$ cat src/rtl/calc_pkg.sv
// Shared types for the calculator sequencer: FSM state encoding, key-code defaults
// and the key classifier used by the sequencer.
package calc_pkg;

    typedef enum logic [2:0] {
        ENTER_A = 3'd0,
        OP_WAIT = 3'd1,
        ENTER_B = 3'd2,
        EXEC    = 3'd3,
        CHK     = 3'd4,
        SHOW_R  = 3'd5,
        ERROR   = 3'd6
    } state_e;

    typedef enum logic [1:0] {
        KC_NONE  = 2'd0,
        KC_DIGIT = 2'd1,
        KC_OP    = 2'd2,
        KC_EQ    = 2'd3
    } key_class_e;

    localparam logic [3:0] KEY_ADD_DEF = 4'hA;
    localparam logic [3:0] KEY_SUB_DEF = 4'hB;
    localparam logic [3:0] KEY_EQ_DEF  = 4'hE;

    function automatic key_class_e key_class(input logic [3:0] code,
                                             input logic [3:0] k_add,
                                             input logic [3:0] k_sub,
                                             input logic [3:0] k_eq);
        key_class_e kc;
        if (code <= 4'd9)                       kc = KC_DIGIT;
        else if (code == k_add || code == k_sub) kc = KC_OP;
        else if (code == k_eq)                   kc = KC_EQ;
        else                                     kc = KC_NONE;
        return kc;
    endfunction

endpackage

$ cat src/rtl/calc_sequencer_key_event_buf.sv
// Rising-edge detectors for the clear levels plus a one-deep key buffer.
// Flush beats push/pop; a push into a full buffer that is not being popped is dropped.
module key_event_buf (
    input  logic       clk_i,
    input  logic       reset_n_i,
    input  logic       clr_all_i,
    input  logic       clr_entry_i,
    input  logic       push_i,
    input  logic [3:0] push_code_i,
    input  logic       pop_i,
    input  logic       flush_i,
    output logic       clr_all_rise_o,
    output logic       clr_entry_rise_o,
    output logic       buf_valid_o,
    output logic [3:0] buf_code_o
);

    logic       clr_all_q;
    logic       clr_entry_q;
    logic       valid_q, valid_d;
    logic [3:0] code_q,  code_d;

    always_comb begin
        valid_d = valid_q;
        code_d  = code_q;
        if (flush_i) begin
            valid_d = 1'b0;
        end else begin
            if (pop_i) valid_d = 1'b0;
            if (push_i && (!valid_q || pop_i)) begin
                valid_d = 1'b1;
                code_d  = push_code_i;
            end
        end
    end

    // Detectors are primed with the live levels so a level held through reset is not an edge.
    always_ff @(posedge clk_i) begin
        if (!reset_n_i) begin
            clr_all_q   <= clr_all_i;
            clr_entry_q <= clr_entry_i;
            valid_q     <= 1'b0;
            code_q      <= '0;
        end else begin
            clr_all_q   <= clr_all_i;
            clr_entry_q <= clr_entry_i;
            valid_q     <= valid_d;
            code_q      <= code_d;
        end
    end

    assign clr_all_rise_o   = clr_all_i & ~clr_all_q;
    assign clr_entry_rise_o = clr_entry_i & ~clr_entry_q;
    assign buf_valid_o      = valid_q;
    assign buf_code_o       = code_q;

endmodule

$ cat src/rtl/calc_sequencer.sv
// Calculator sequencer: decodes keypad events into registered ALU/input-unit control
// pulses, with operation chaining, repeat-equals, ALU latency wait and overflow lockout.
module calc_sequencer
    import calc_pkg::*;
#(
    parameter int unsigned ALU_LAT     = 2,
    parameter logic [3:0]  KEY_ADD     = KEY_ADD_DEF,
    parameter logic [3:0]  KEY_SUB     = KEY_SUB_DEF,
    parameter logic [3:0]  KEY_EQ      = KEY_EQ_DEF,
    parameter bit          HALT_ON_OVR = 1'b1
) (
    input  logic       clk,
    input  logic       reset_n,
    input  logic       key_trig,
    input  logic [3:0] key_value,
    input  logic       clr_entry,
    input  logic       clr_all,
    input  logic       ovr_in,
    output logic       load_a,
    output logic       load_b,
    output logic       load_r,
    output logic       addsub,
    output logic       a_src,
    output logic       iu_au,
    output logic       entry_clr,
    output logic       alu_clr,
    output logic       err,
    output logic       busy,
    output logic [2:0] state_dbg
);

    localparam int unsigned    CW       = $clog2(ALU_LAT + 1);
    localparam logic [CW-1:0]  CNT_INIT = CW'(ALU_LAT - 1);

    state_e        state_q, state_d;
    logic [CW-1:0] cnt_q, cnt_d;
    logic          chain_q, chain_d;
    logic          pend_q, pend_d;
    logic          load_a_q, load_a_d, load_b_q, load_b_d, load_r_q, load_r_d;
    logic          addsub_q, addsub_d, a_src_q, a_src_d, iu_au_q, iu_au_d;
    logic          entry_clr_q, entry_clr_d, alu_clr_q, alu_clr_d;
    logic          err_q, err_d, busy_q, busy_d;

    logic          clr_all_rise, clr_entry_rise, clr_any;
    logic          buf_valid;
    logic [3:0]    buf_code;
    logic          busy_st, take, kt_ok, push, pop, flush;
    logic          ev_valid;
    logic [3:0]    ev_code;
    key_class_e    ev_class;
    logic          ev_is_sub;

    key_event_buf u_kbuf (
        .clk_i            (clk),
        .reset_n_i        (reset_n),
        .clr_all_i        (clr_all),
        .clr_entry_i      (clr_entry),
        .push_i           (push),
        .push_code_i      (key_value),
        .pop_i            (pop),
        .flush_i          (flush),
        .clr_all_rise_o   (clr_all_rise),
        .clr_entry_rise_o (clr_entry_rise),
        .buf_valid_o      (buf_valid),
        .buf_code_o       (buf_code)
    );

    // A buffered key outranks a fresh one; the fresh key then takes its buffer slot.
    always_comb begin
        busy_st   = (state_q == EXEC) || (state_q == CHK);
        clr_any   = clr_all_rise || clr_entry_rise;
        kt_ok     = key_trig && (key_class(key_value, KEY_ADD, KEY_SUB, KEY_EQ) != KC_NONE);
        take      = !busy_st && (state_q != ERROR) && !clr_any;
        push      = kt_ok && !clr_any && (busy_st || (take && buf_valid));
        pop       = take && buf_valid;
        flush     = clr_any || (state_q == ERROR);
        ev_valid  = take && (buf_valid || kt_ok);
        ev_code   = buf_valid ? buf_code : key_value;
        ev_class  = ev_valid ? key_class(ev_code, KEY_ADD, KEY_SUB, KEY_EQ) : KC_NONE;
        ev_is_sub = (ev_code == KEY_SUB);
    end

    always_comb begin
        state_d     = state_q;
        cnt_d       = cnt_q;
        chain_d     = chain_q;
        pend_d      = pend_q;
        load_a_d    = 1'b0;
        load_b_d    = 1'b0;
        load_r_d    = 1'b0;
        entry_clr_d = 1'b0;
        alu_clr_d   = 1'b0;
        addsub_d    = addsub_q;
        a_src_d     = a_src_q;
        iu_au_d     = iu_au_q;
        err_d       = err_q;

        if (clr_all_rise) begin
            entry_clr_d = 1'b1;
            alu_clr_d   = 1'b1;
            err_d       = 1'b0;
            iu_au_d     = 1'b0;
            addsub_d    = 1'b0;
            a_src_d     = 1'b0;
            chain_d     = 1'b0;
            state_d     = ENTER_A;
        end else if (clr_entry_rise && !busy_st && state_q != ERROR) begin
            entry_clr_d = 1'b1;
            if (state_q == ENTER_B) begin
                state_d = OP_WAIT;
            end else if (state_q == SHOW_R) begin
                iu_au_d = 1'b0;
                state_d = ENTER_A;
            end
        end else begin
            case (state_q)
                ENTER_A: if (ev_class == KC_OP) begin
                    load_a_d    = 1'b1;
                    a_src_d     = 1'b0;
                    addsub_d    = ev_is_sub;
                    entry_clr_d = 1'b1;
                    state_d     = OP_WAIT;
                end
                OP_WAIT: begin
                    if (ev_class == KC_DIGIT) begin
                        iu_au_d = 1'b0;
                        state_d = ENTER_B;
                    end else if (ev_class == KC_OP) begin
                        addsub_d = ev_is_sub;
                    end
                end
                ENTER_B: if (ev_class == KC_OP || ev_class == KC_EQ) begin
                    load_b_d = 1'b1;
                    chain_d  = (ev_class == KC_OP);
                    if (ev_class == KC_OP) pend_d = ev_is_sub;
                    cnt_d    = CNT_INIT;
                    state_d  = EXEC;
                end
                // load_r goes out once the count expires; CHK follows so ovr_in is valid there.
                EXEC: begin
                    if (cnt_q != '0)    cnt_d    = cnt_q - 1'b1;
                    else if (!load_r_q) load_r_d = 1'b1;
                    else                state_d  = CHK;
                end
                CHK: begin
                    iu_au_d = 1'b1;
                    if (ovr_in && HALT_ON_OVR) begin
                        err_d   = 1'b1;
                        state_d = ERROR;
                    end else if (chain_q) begin
                        load_a_d    = 1'b1;
                        a_src_d     = 1'b1;
                        addsub_d    = pend_q;
                        entry_clr_d = 1'b1;
                        state_d     = OP_WAIT;
                    end else begin
                        state_d = SHOW_R;
                    end
                end
                SHOW_R: begin
                    if (ev_class == KC_DIGIT) begin
                        iu_au_d = 1'b0;
                        state_d = ENTER_A;
                    end else if (ev_class == KC_OP) begin
                        load_a_d    = 1'b1;
                        a_src_d     = 1'b1;
                        addsub_d    = ev_is_sub;
                        entry_clr_d = 1'b1;
                        state_d     = OP_WAIT;
                    end else if (ev_class == KC_EQ) begin
                        load_a_d = 1'b1;
                        a_src_d  = 1'b1;
                        chain_d  = 1'b0;
                        cnt_d    = CNT_INIT;
                        state_d  = EXEC;
                    end
                end
                default: ;
            endcase
        end

        busy_d = (state_d == EXEC) || (state_d == CHK);
    end

    always_ff @(posedge clk) begin
        if (!reset_n) begin
            state_q     <= ENTER_A;
            cnt_q       <= '0;
            chain_q     <= 1'b0;
            pend_q      <= 1'b0;
            load_a_q    <= 1'b0;
            load_b_q    <= 1'b0;
            load_r_q    <= 1'b0;
            addsub_q    <= 1'b0;
            a_src_q     <= 1'b0;
            iu_au_q     <= 1'b0;
            entry_clr_q <= 1'b0;
            alu_clr_q   <= 1'b0;
            err_q       <= 1'b0;
            busy_q      <= 1'b0;
        end else begin
            state_q     <= state_d;
            cnt_q       <= cnt_d;
            chain_q     <= chain_d;
            pend_q      <= pend_d;
            load_a_q    <= load_a_d;
            load_b_q    <= load_b_d;
            load_r_q    <= load_r_d;
            addsub_q    <= addsub_d;
            a_src_q     <= a_src_d;
            iu_au_q     <= iu_au_d;
            entry_clr_q <= entry_clr_d;
            alu_clr_q   <= alu_clr_d;
            err_q       <= err_d;
            busy_q      <= busy_d;
        end
    end

    assign load_a    = load_a_q;
    assign load_b    = load_b_q;
    assign load_r    = load_r_q;
    assign addsub    = addsub_q;
    assign a_src     = a_src_q;
    assign iu_au     = iu_au_q;
    assign entry_clr = entry_clr_q;
    assign alu_clr   = alu_clr_q;
    assign err       = err_q;
    assign busy      = busy_q;
    assign state_dbg = state_q;

endmodule

$ cat config.mk
export PLATFORM = asap7
export DESIGN_NAME = calc_sequencer
export DESIGN_NICKNAME = d
export VERILOG_FILES = /design/src/rtl/calc_pkg.sv /design/src/rtl/calc_sequencer_key_event_buf.sv /design/src/rtl/calc_sequencer.sv
export SDC_FILE = /design/constraint.sdc
export NUM_CORES = 1
export LEC_CHECK = 0
export ABC_AREA = 1
export ABC_CLOCK_PERIOD_IN_PS = 426
export BUFFER_PORTS_ARGS = -buffer_cell BUFx4_ASAP7_75t_R
export CORE_ASPECT_RATIO = 0.9
export CORE_MARGIN = 1
export CORE_UTILIZATION = 30
export CORNER = TC
export CTS_CLUSTER_SIZE = 14
export DETAILED_ROUTE_END_ITERATION = 10
export GPL_ROUTABILITY_DRIVEN = 0
export SYNTH_ARGS = -nofsm -noshare
export SYNTH_HDL_FRONTEND = slang
export SYNTH_SLANG_ARGS = --single-unit
$ cat constraint.sdc
# times in ps, capacitances in fF
create_clock -name clk -period 426 [get_ports clk]
set_clock_uncertainty 20 [all_clocks]
set_input_delay 21.3 -clock clk [delete_from_list [all_inputs] [get_ports clk]]
set_output_delay 21.3 -clock clk [all_outputs]
set_load 10 [all_outputs]
==> impl_metrics.csv, run 1 <==
group,metric,value,unit
outcome,status,"complete, no violations",
synthesis,async_flop_share,0,%
route,postRouteAntennaNets,0,
layout,final_nets,260,
synthesis,ys.flop_type,"DFFHQNx1",
synthesis,synthDistinctLibCells,28,
layout,syn_to_final_growth,17.07,%
floorplanning,die_h,10.68,um
clock_network,cts_made_buffers,3,
clock_network,hold_buffers,8,
route,wl_m3,212,um
setup_path,critPathBufInv,1,
hold_path,hp-class,"input pin to register",
setup_path,crit_type,"register to register",
run,cap_viol_max_count,0,
clock_network,postCtsSetupBuffers,0,
layout,final_area,29.41,sq um
route,wl,471,um
pwr,p_sw,0.03445,mW
pwr,clkPwrFrac,23.6,%
pwr,p_leak,27.66,nW
grt,grt_pass1_wl,777,um
clock_network,clockRootBuffer,"BUFx2",
route,drt_iter0_markers,6,
floorplanning,rows,31,
sta,setup_viol,0,
synthesis,synth_area_leaders,"DFFHQNx1, NOR2x1, NAND2x1",
placement,portBuffers,22,
floorplanning,floorplan.initialDensity,31.22,%
route,dr.pass1.iters,3,
layout,final_cells,310,
sta,period_share,88.51,%
layout,num_antenna_cells,0,
pwr,combPwrFrac,18.8,%
floorplanning,num_io_pins,23,
pwr,p_per_area,3954,nW/um^2
sta,final_hold_viol_count,0,
setup_path,arrival,399,ps
pwr,peakVddDrop,1287,uV
synthesis,synth_area,25.12,sq um
sta,slew_violations,0,
floorplanning,die_w,11.65,um
pwr,p_int,0.08180,mW
setup_path,endpoint_kind,"register",
synthesis,syn_nets,228,
synthesis,synth_top_area_share,27.86,%
synthesis,yosys.area.top_type,"DFFHQNx1",
grt,grt_max_degree,13,
sta,setup_tns,0,ps
layout,drive_above_1_share,29.44,%
route,vias,1774,
clock_network,h-tree-depth,1,
placement,dp_hpwl,379.4,um
placement,dpl_cell_area,28.61,sq um
setup_path,startpoint_type,"register",
route,wl_per_cell,1.519,um
sta,setup_ws,48.94,ps
setup_path,cp_top_family,"simple AND/OR/NAND/NOR gates",
setup_path,crit_required,448,ps
floorplanning,placeableCoreArea,80.45,sq um
setup_path,crit_chain,"NAND3x1 > INVx2 > NAND2x1 > NAND2x1 > NOR2x1 > OA21x2 > OAI21x1 > AOI21x1 > AND2x2 > OAI21x1 > NOR2x1",
sta,rsz0062_at_grt,"no",
clock_network,ctsResizeCount,0,
grt,grt_overflow_total,0,
pwr,p_sw_share,29.63,%
setup_path,cp_max_fo,9,
sta,timing.fmax,2.652,GHz
clock_network,clk_latency,50,ps
placement,place_inst,299,
synthesis,synth_most_common_cell,"INVx1",
setup_path,cpPeakStageDelay,94,ps
clock_network,cts_sinks,24,
synthesis,syn_avg_cell_area,0.1152,sq um
sta,max_slew.worst_pin.slew,93.89,ps
route,vias_per_cell,5.723,
sta,post-route-min-period,377.1,ps
synthesis,ys_top_cells_by_count,"INVx1, NOR2x1, DFFHQNx1",
synthesis,ys_seq_elements,24,
synthesis,yosysWarnings,1,
synthesis,yosysSeqAreaShare,27.86,%
grt,track_usage,4.870,%
clock_network,cts_tree,"done",
clock_network,ctsLongestPathBuffers,2,
setup_path,slowest_stage,"DFFHQNx1",
pwr,pwr-share-seq,57.6,%
grt,first_global_vias,1657,
placement,dpl_worst_slack,50.48,ps
synthesis,syn_inst,218,
route,drt-m2-wl,215,um
floorplanning,design.die.area,124.4,sq um
sta,slew_headroom,70.66,%
route,wl_m4,35,um
route,drc_errors,0,
clock_network,path_clk_slew,40,ps
[kinds of logic after synthesis]
logic type	count (synthesis)	share of synthesized area (%)
flops	24	27.86
compound gates	48	21.53
buf+inv	48	10.68
simple gates	98	39.93
[layout make-up]
type | count | area [sq um]
fill | 423 | 51.04
tap | 62 | 1.808
sequential | 24 | 6.998
inverter | 43 | 1.939
clock buffer | 3 | 0.2187
multi-input combinational | 146 | 15.44
timing repair buffer | 32 | 3.003
[sequential cells by signal (all words and copies together), names as in the netlist]
signal,count
cnt_q,2
load_b,1
u_kbuf.buf_code_o,4
a_src,1
u_kbuf.buf_valid_o,1
chain_q,1
state_dbg,3
addsub,1
pend_q,1
load_a,1
u_kbuf.clr_entry_q,1
busy,1
err,1
alu_clr,1
entry_clr,1
load_r,1
u_kbuf.clr_all_q,1
iu_au,1
[cells in the final DEF (no fill, tap or decap), types with 7 or more instances in the layout]
cell type	netlist	routed
OA211x2	7	7
INVx1	39	39
OR3x1	7	7
AND2x2	7	7
NOR2x1	26	26
OA21x2	9	9
AOI21x1	11	11
NAND2x1	23	23
BUFx4	0	22
AND3x1	11	11
NOR2x2	7	7
BUFx2	1	11
DFFHQNx1	24	24
OAI21x1	12	12
[per-layer routing]
layer / share of wire [%] / up-vias / GRT usage, %
M7: 0 / - / 0
M3: 45 / 70 / 8.932
M1: - / 762 / -
M2: 46 / 931 / 12.22
M6: 0 / 0 / 0
M4: 7.4 / 11 / 1.417
M5: 1.7 / 0 / 1.096
[final timing paths]
kind	startpoint	to	slack, ps	cells past startpoint
setup / recovery	state_dbg[1]	busy	49	11
hold reg to reg	load_r	load_r	38	1
hold / removal	clr_entry	u_kbuf.clr_entry_q	7	4
setup reg to reg	state_dbg[1]	busy	49	11
[power groups by stage]
stage	sequential (mW)	combinational [mW]	clock (mW)
finish	0.0669	0.0219	0.0275
global route	0.0670	0.0230	0.0299
CTS	0.0669	0.0220	0.0284
detailed placement	0.0700	0.0207	0
global placement	0.0700	0.0207	0
floorplan	0.0699	0.0155	0
[stage by stage]
step / hold WS (ps) / power (mW) / util, %
5_1_grt: 4.993 / 0.1198 / 36.55
4_1_cts: 4.621 / 0.1173 / 36.55
3_5_place_dp: 16.62 / 0.09068 / 35.56
2_1_floorplan: -9.306 / 0.08540 / -
3_3_place_gp: 16.62 / 0.09072 / 35.56
6_report: 6.982 / 0.1163 / 36.55
[worst min-delay path, cell delays in order]
cell	delay [ps]
BUFx2	15
BUFx2	17
BUFx4	25
BUFx2	19
Note: power is estimated with default switching activity, not from simulation.
==> run 2, diff against run 1 <==
--- a/config.mk
+++ b/config.mk
@@ -5,8 +5,6 @@
 export SDC_FILE = /design/constraint.sdc
 export NUM_CORES = 1
 export LEC_CHECK = 0
-export ABC_AREA = 1
-export ABC_CLOCK_PERIOD_IN_PS = 426
 export BUFFER_PORTS_ARGS = -buffer_cell BUFx4_ASAP7_75t_R
 export CORE_ASPECT_RATIO = 0.9
 export CORE_MARGIN = 1
==> run 2 against run 1 <==
Net effect:
- sequential share of layout area is 1.2 points higher
- synthesized area is 11% lower
- critical path depth is 2 lower
- die area is 8.9% lower
- clock-buffer cell count stayed put
- hold slack worse by 4.5 ps
- global-route usage is 0.46 points higher
- routed wire length is 1.7% higher
- power is 1.1% higher
- sequential power hardly changed
==> impl_metrics.csv, run 2 <==
group,metric,value,unit
outcome,status,"complete, no violations",
route,wl,479,um
layout,num_antenna_cells,0,
clock_network,clockRootBuffer,"BUFx2",
floorplanning,die_w,11.11,um
clock_network,cts_sinks,24,
hold_path,hp-class,"input pin to register",
grt,track_usage,5.333,%
grt,grt_pass1_wl,772,um
route,wl_m3,218,um
sta,setup_tns,0,ps
pwr,p_total,0.1175,mW
setup_path,startpoint_type,"register",
pwr,peakVddDrop,1547,uV
synthesis,ys_top_cells_by_count,"DFFHQNx1, NAND2x1, INVx1",
clock_network,path_clk_slew,43,ps
route,drt_iter0_markers,28,
synthesis,synth_area,22.41,sq um
setup_path,crit_required,450,ps
route,wl_per_cell,1.635,um
grt,grt_overflow_total,0,
sta,slew_headroom,75.69,%
layout,syn_to_final_growth,24.86,%
clock_network,clk_latency,53,ps
layout,drive_above_1_share,42.06,%
run,cap_viol_max_count,0,
route,vias_per_cell,6.181,
clock_network,cts_made_buffers,3,
clock_network,ctsResizeCount,0,
synthesis,synth_most_common_cell,"DFFHQNx1",
synthesis,syn_avg_cell_area,0.1192,sq um
floorplanning,floorplan.initialDensity,30.50,%
route,wl_m4,39,um
sta,rsz0062_at_grt,"no",
setup_path,ff2ff_path_depth,9,
clock_network,postCtsSetupBuffers,0,
route,postRouteAntennaNets,0,
setup_path,endpoint_kind,"register",
floorplanning,rows,30,
synthesis,ys_seq_elements,24,
placement,dpl_cell_area,26.38,sq um
clock_network,ctsLongestPathBuffers,2,
grt,grt_max_degree,15,
route,dr.pass1.iters,4,
sta,slew_violations,0,
setup_path,cp_max_fo,7,
synthesis,synth_area_leaders,"DFFHQNx1, NAND2x1, OR3x1",
synthesis,synthDistinctLibCells,32,
sta,setup_viol,0,
synthesis,synth_top_area_share,31.23,%
floorplanning,design.die.area,113.3,sq um
sta,timing.fmax,2.533,GHz
layout,mostFrequentLayoutCells,"DFFHQNx1, BUFx4, NAND2x1, BUFx2, INVx1",
synthesis,async_flop_share,0,%
clock_network,h-tree-depth,1,
sta,period_share,92.67,%
hold_path,whs_path_depth,4,
layout,largest_reg_flops,4,
floorplanning,num_io_pins,23,
synthesis,yosysSeqAreaShare,31.23,%
synthesis,yosysWarnings,1,
setup_path,arrival,419,ps
sta,post-route-min-period,394.8,ps
pwr,p_per_area,4200,nW/um^2
floorplanning,die_h,10.20,um
setup_path,crit_type,"register to register",
route,drc_errors,0,
synthesis,syn_inst,188,
layout,layout_commonest_cell,"DFFHQNx1",
pwr,p_leak,28.05,nW
sta,max_slew.worst_pin.slew,77.78,ps
synthesis,yosys.area.top_type,"DFFHQNx1",
synthesis,syn_nets,198,
clock_network,hold_buffers,15,
grt,first_global_vias,1631,
placement,portBuffers,22,
placement,dp_hpwl,367.2,um
route,drt-m2-wl,203,um
floorplanning,placeableCoreArea,73.48,sq um
clock_network,cts_tree,"done",
route,vias,1811,
sta,final_hold_viol_count,0,
layout,final_nets,244,
layout,final_area,27.98,sq um
synthesis,ys.flop_type,"DFFHQNx1",
==> run 2: path summary, 6_finish.rpt <==
| path | start | to | slack (ps) |
|---|---|---|---|
| hold / removal | clr_entry | u_kbuf.clr_entry_q | 2 |
| setup / recovery | u_kbuf.buf_valid_o | busy | 31 |
| hold reg to reg | u_kbuf.clr_all_q | alu_clr | 35 |
| setup reg to reg | u_kbuf.buf_valid_o | busy | 31 |
==> run 2: layer usage <==
metal	part of all wire (%)	GRT usage [%]
M6	0	0
M3	46	10.11
M2	42	12.44
M5	3.8	1.305
M7	0	0
M4	8.1	2.003
==> run 2: area by class of cell <==
cell class / instances / area, sq um
tap: 60 / 1.750
clock inverter: 1 / 0.07290
clock buffer: 3 / 0.2187
fill: 394 / 45.50
multi-input combinational: 136 / 13.76
timing repair buffer: 47 / 4.170
inverter: 22 / 1.006
sequential: 24 / 6.998
==> run 2: logic make-up (layout without fill, tap and decap cells) <==
kind of cell             count (synthesis)  in the layout  synth area share, %
AND/OR/NAND/NOR                         85             85                34.61
buffers and inverters                   28             73                7.352
AO/OA/AOI/OAI                           50             50                26.15
flip-flops                              24             24                31.23
adder cells (fa/ha/maj)                  1              1               0.6506
==> run 2: through the flow <==
step                      setup WS, ps  util [%]  hold slack (ps)  std cells
after CTS                        31.50     37.78           0.6515        290
final                            31.23     38.08            2.467        293
after detailed placement         34.83     35.89            15.11        271
after global routing             21.64     38.08          0.04725        293
after floorplan                  54.41         -           -9.306        188
after global placement           40.11     35.89            15.06        271
==> run 2: critical path, stage by stage, from the launching register on <==
cell	delay [ps]
DFFHQNx1	83
INVx2	29
AND2x2	28
OA211x2	26
AO211x2	38
AND4x1	40
AND3x1	31
AO221x1	37
AND4x1	31
OA21x2	22
==> run 2: where the power goes <==
part | internal (mW) | switching [mW] | total (mW) | leakage [nW]
combinational | 0.00946 | 0.0105 | 0.0200 | 22.5
clock | 0.00836 | 0.0223 | 0.0307 | 0.281
sequential | 0.0665 | 0.000395 | 0.0669 | 5.28
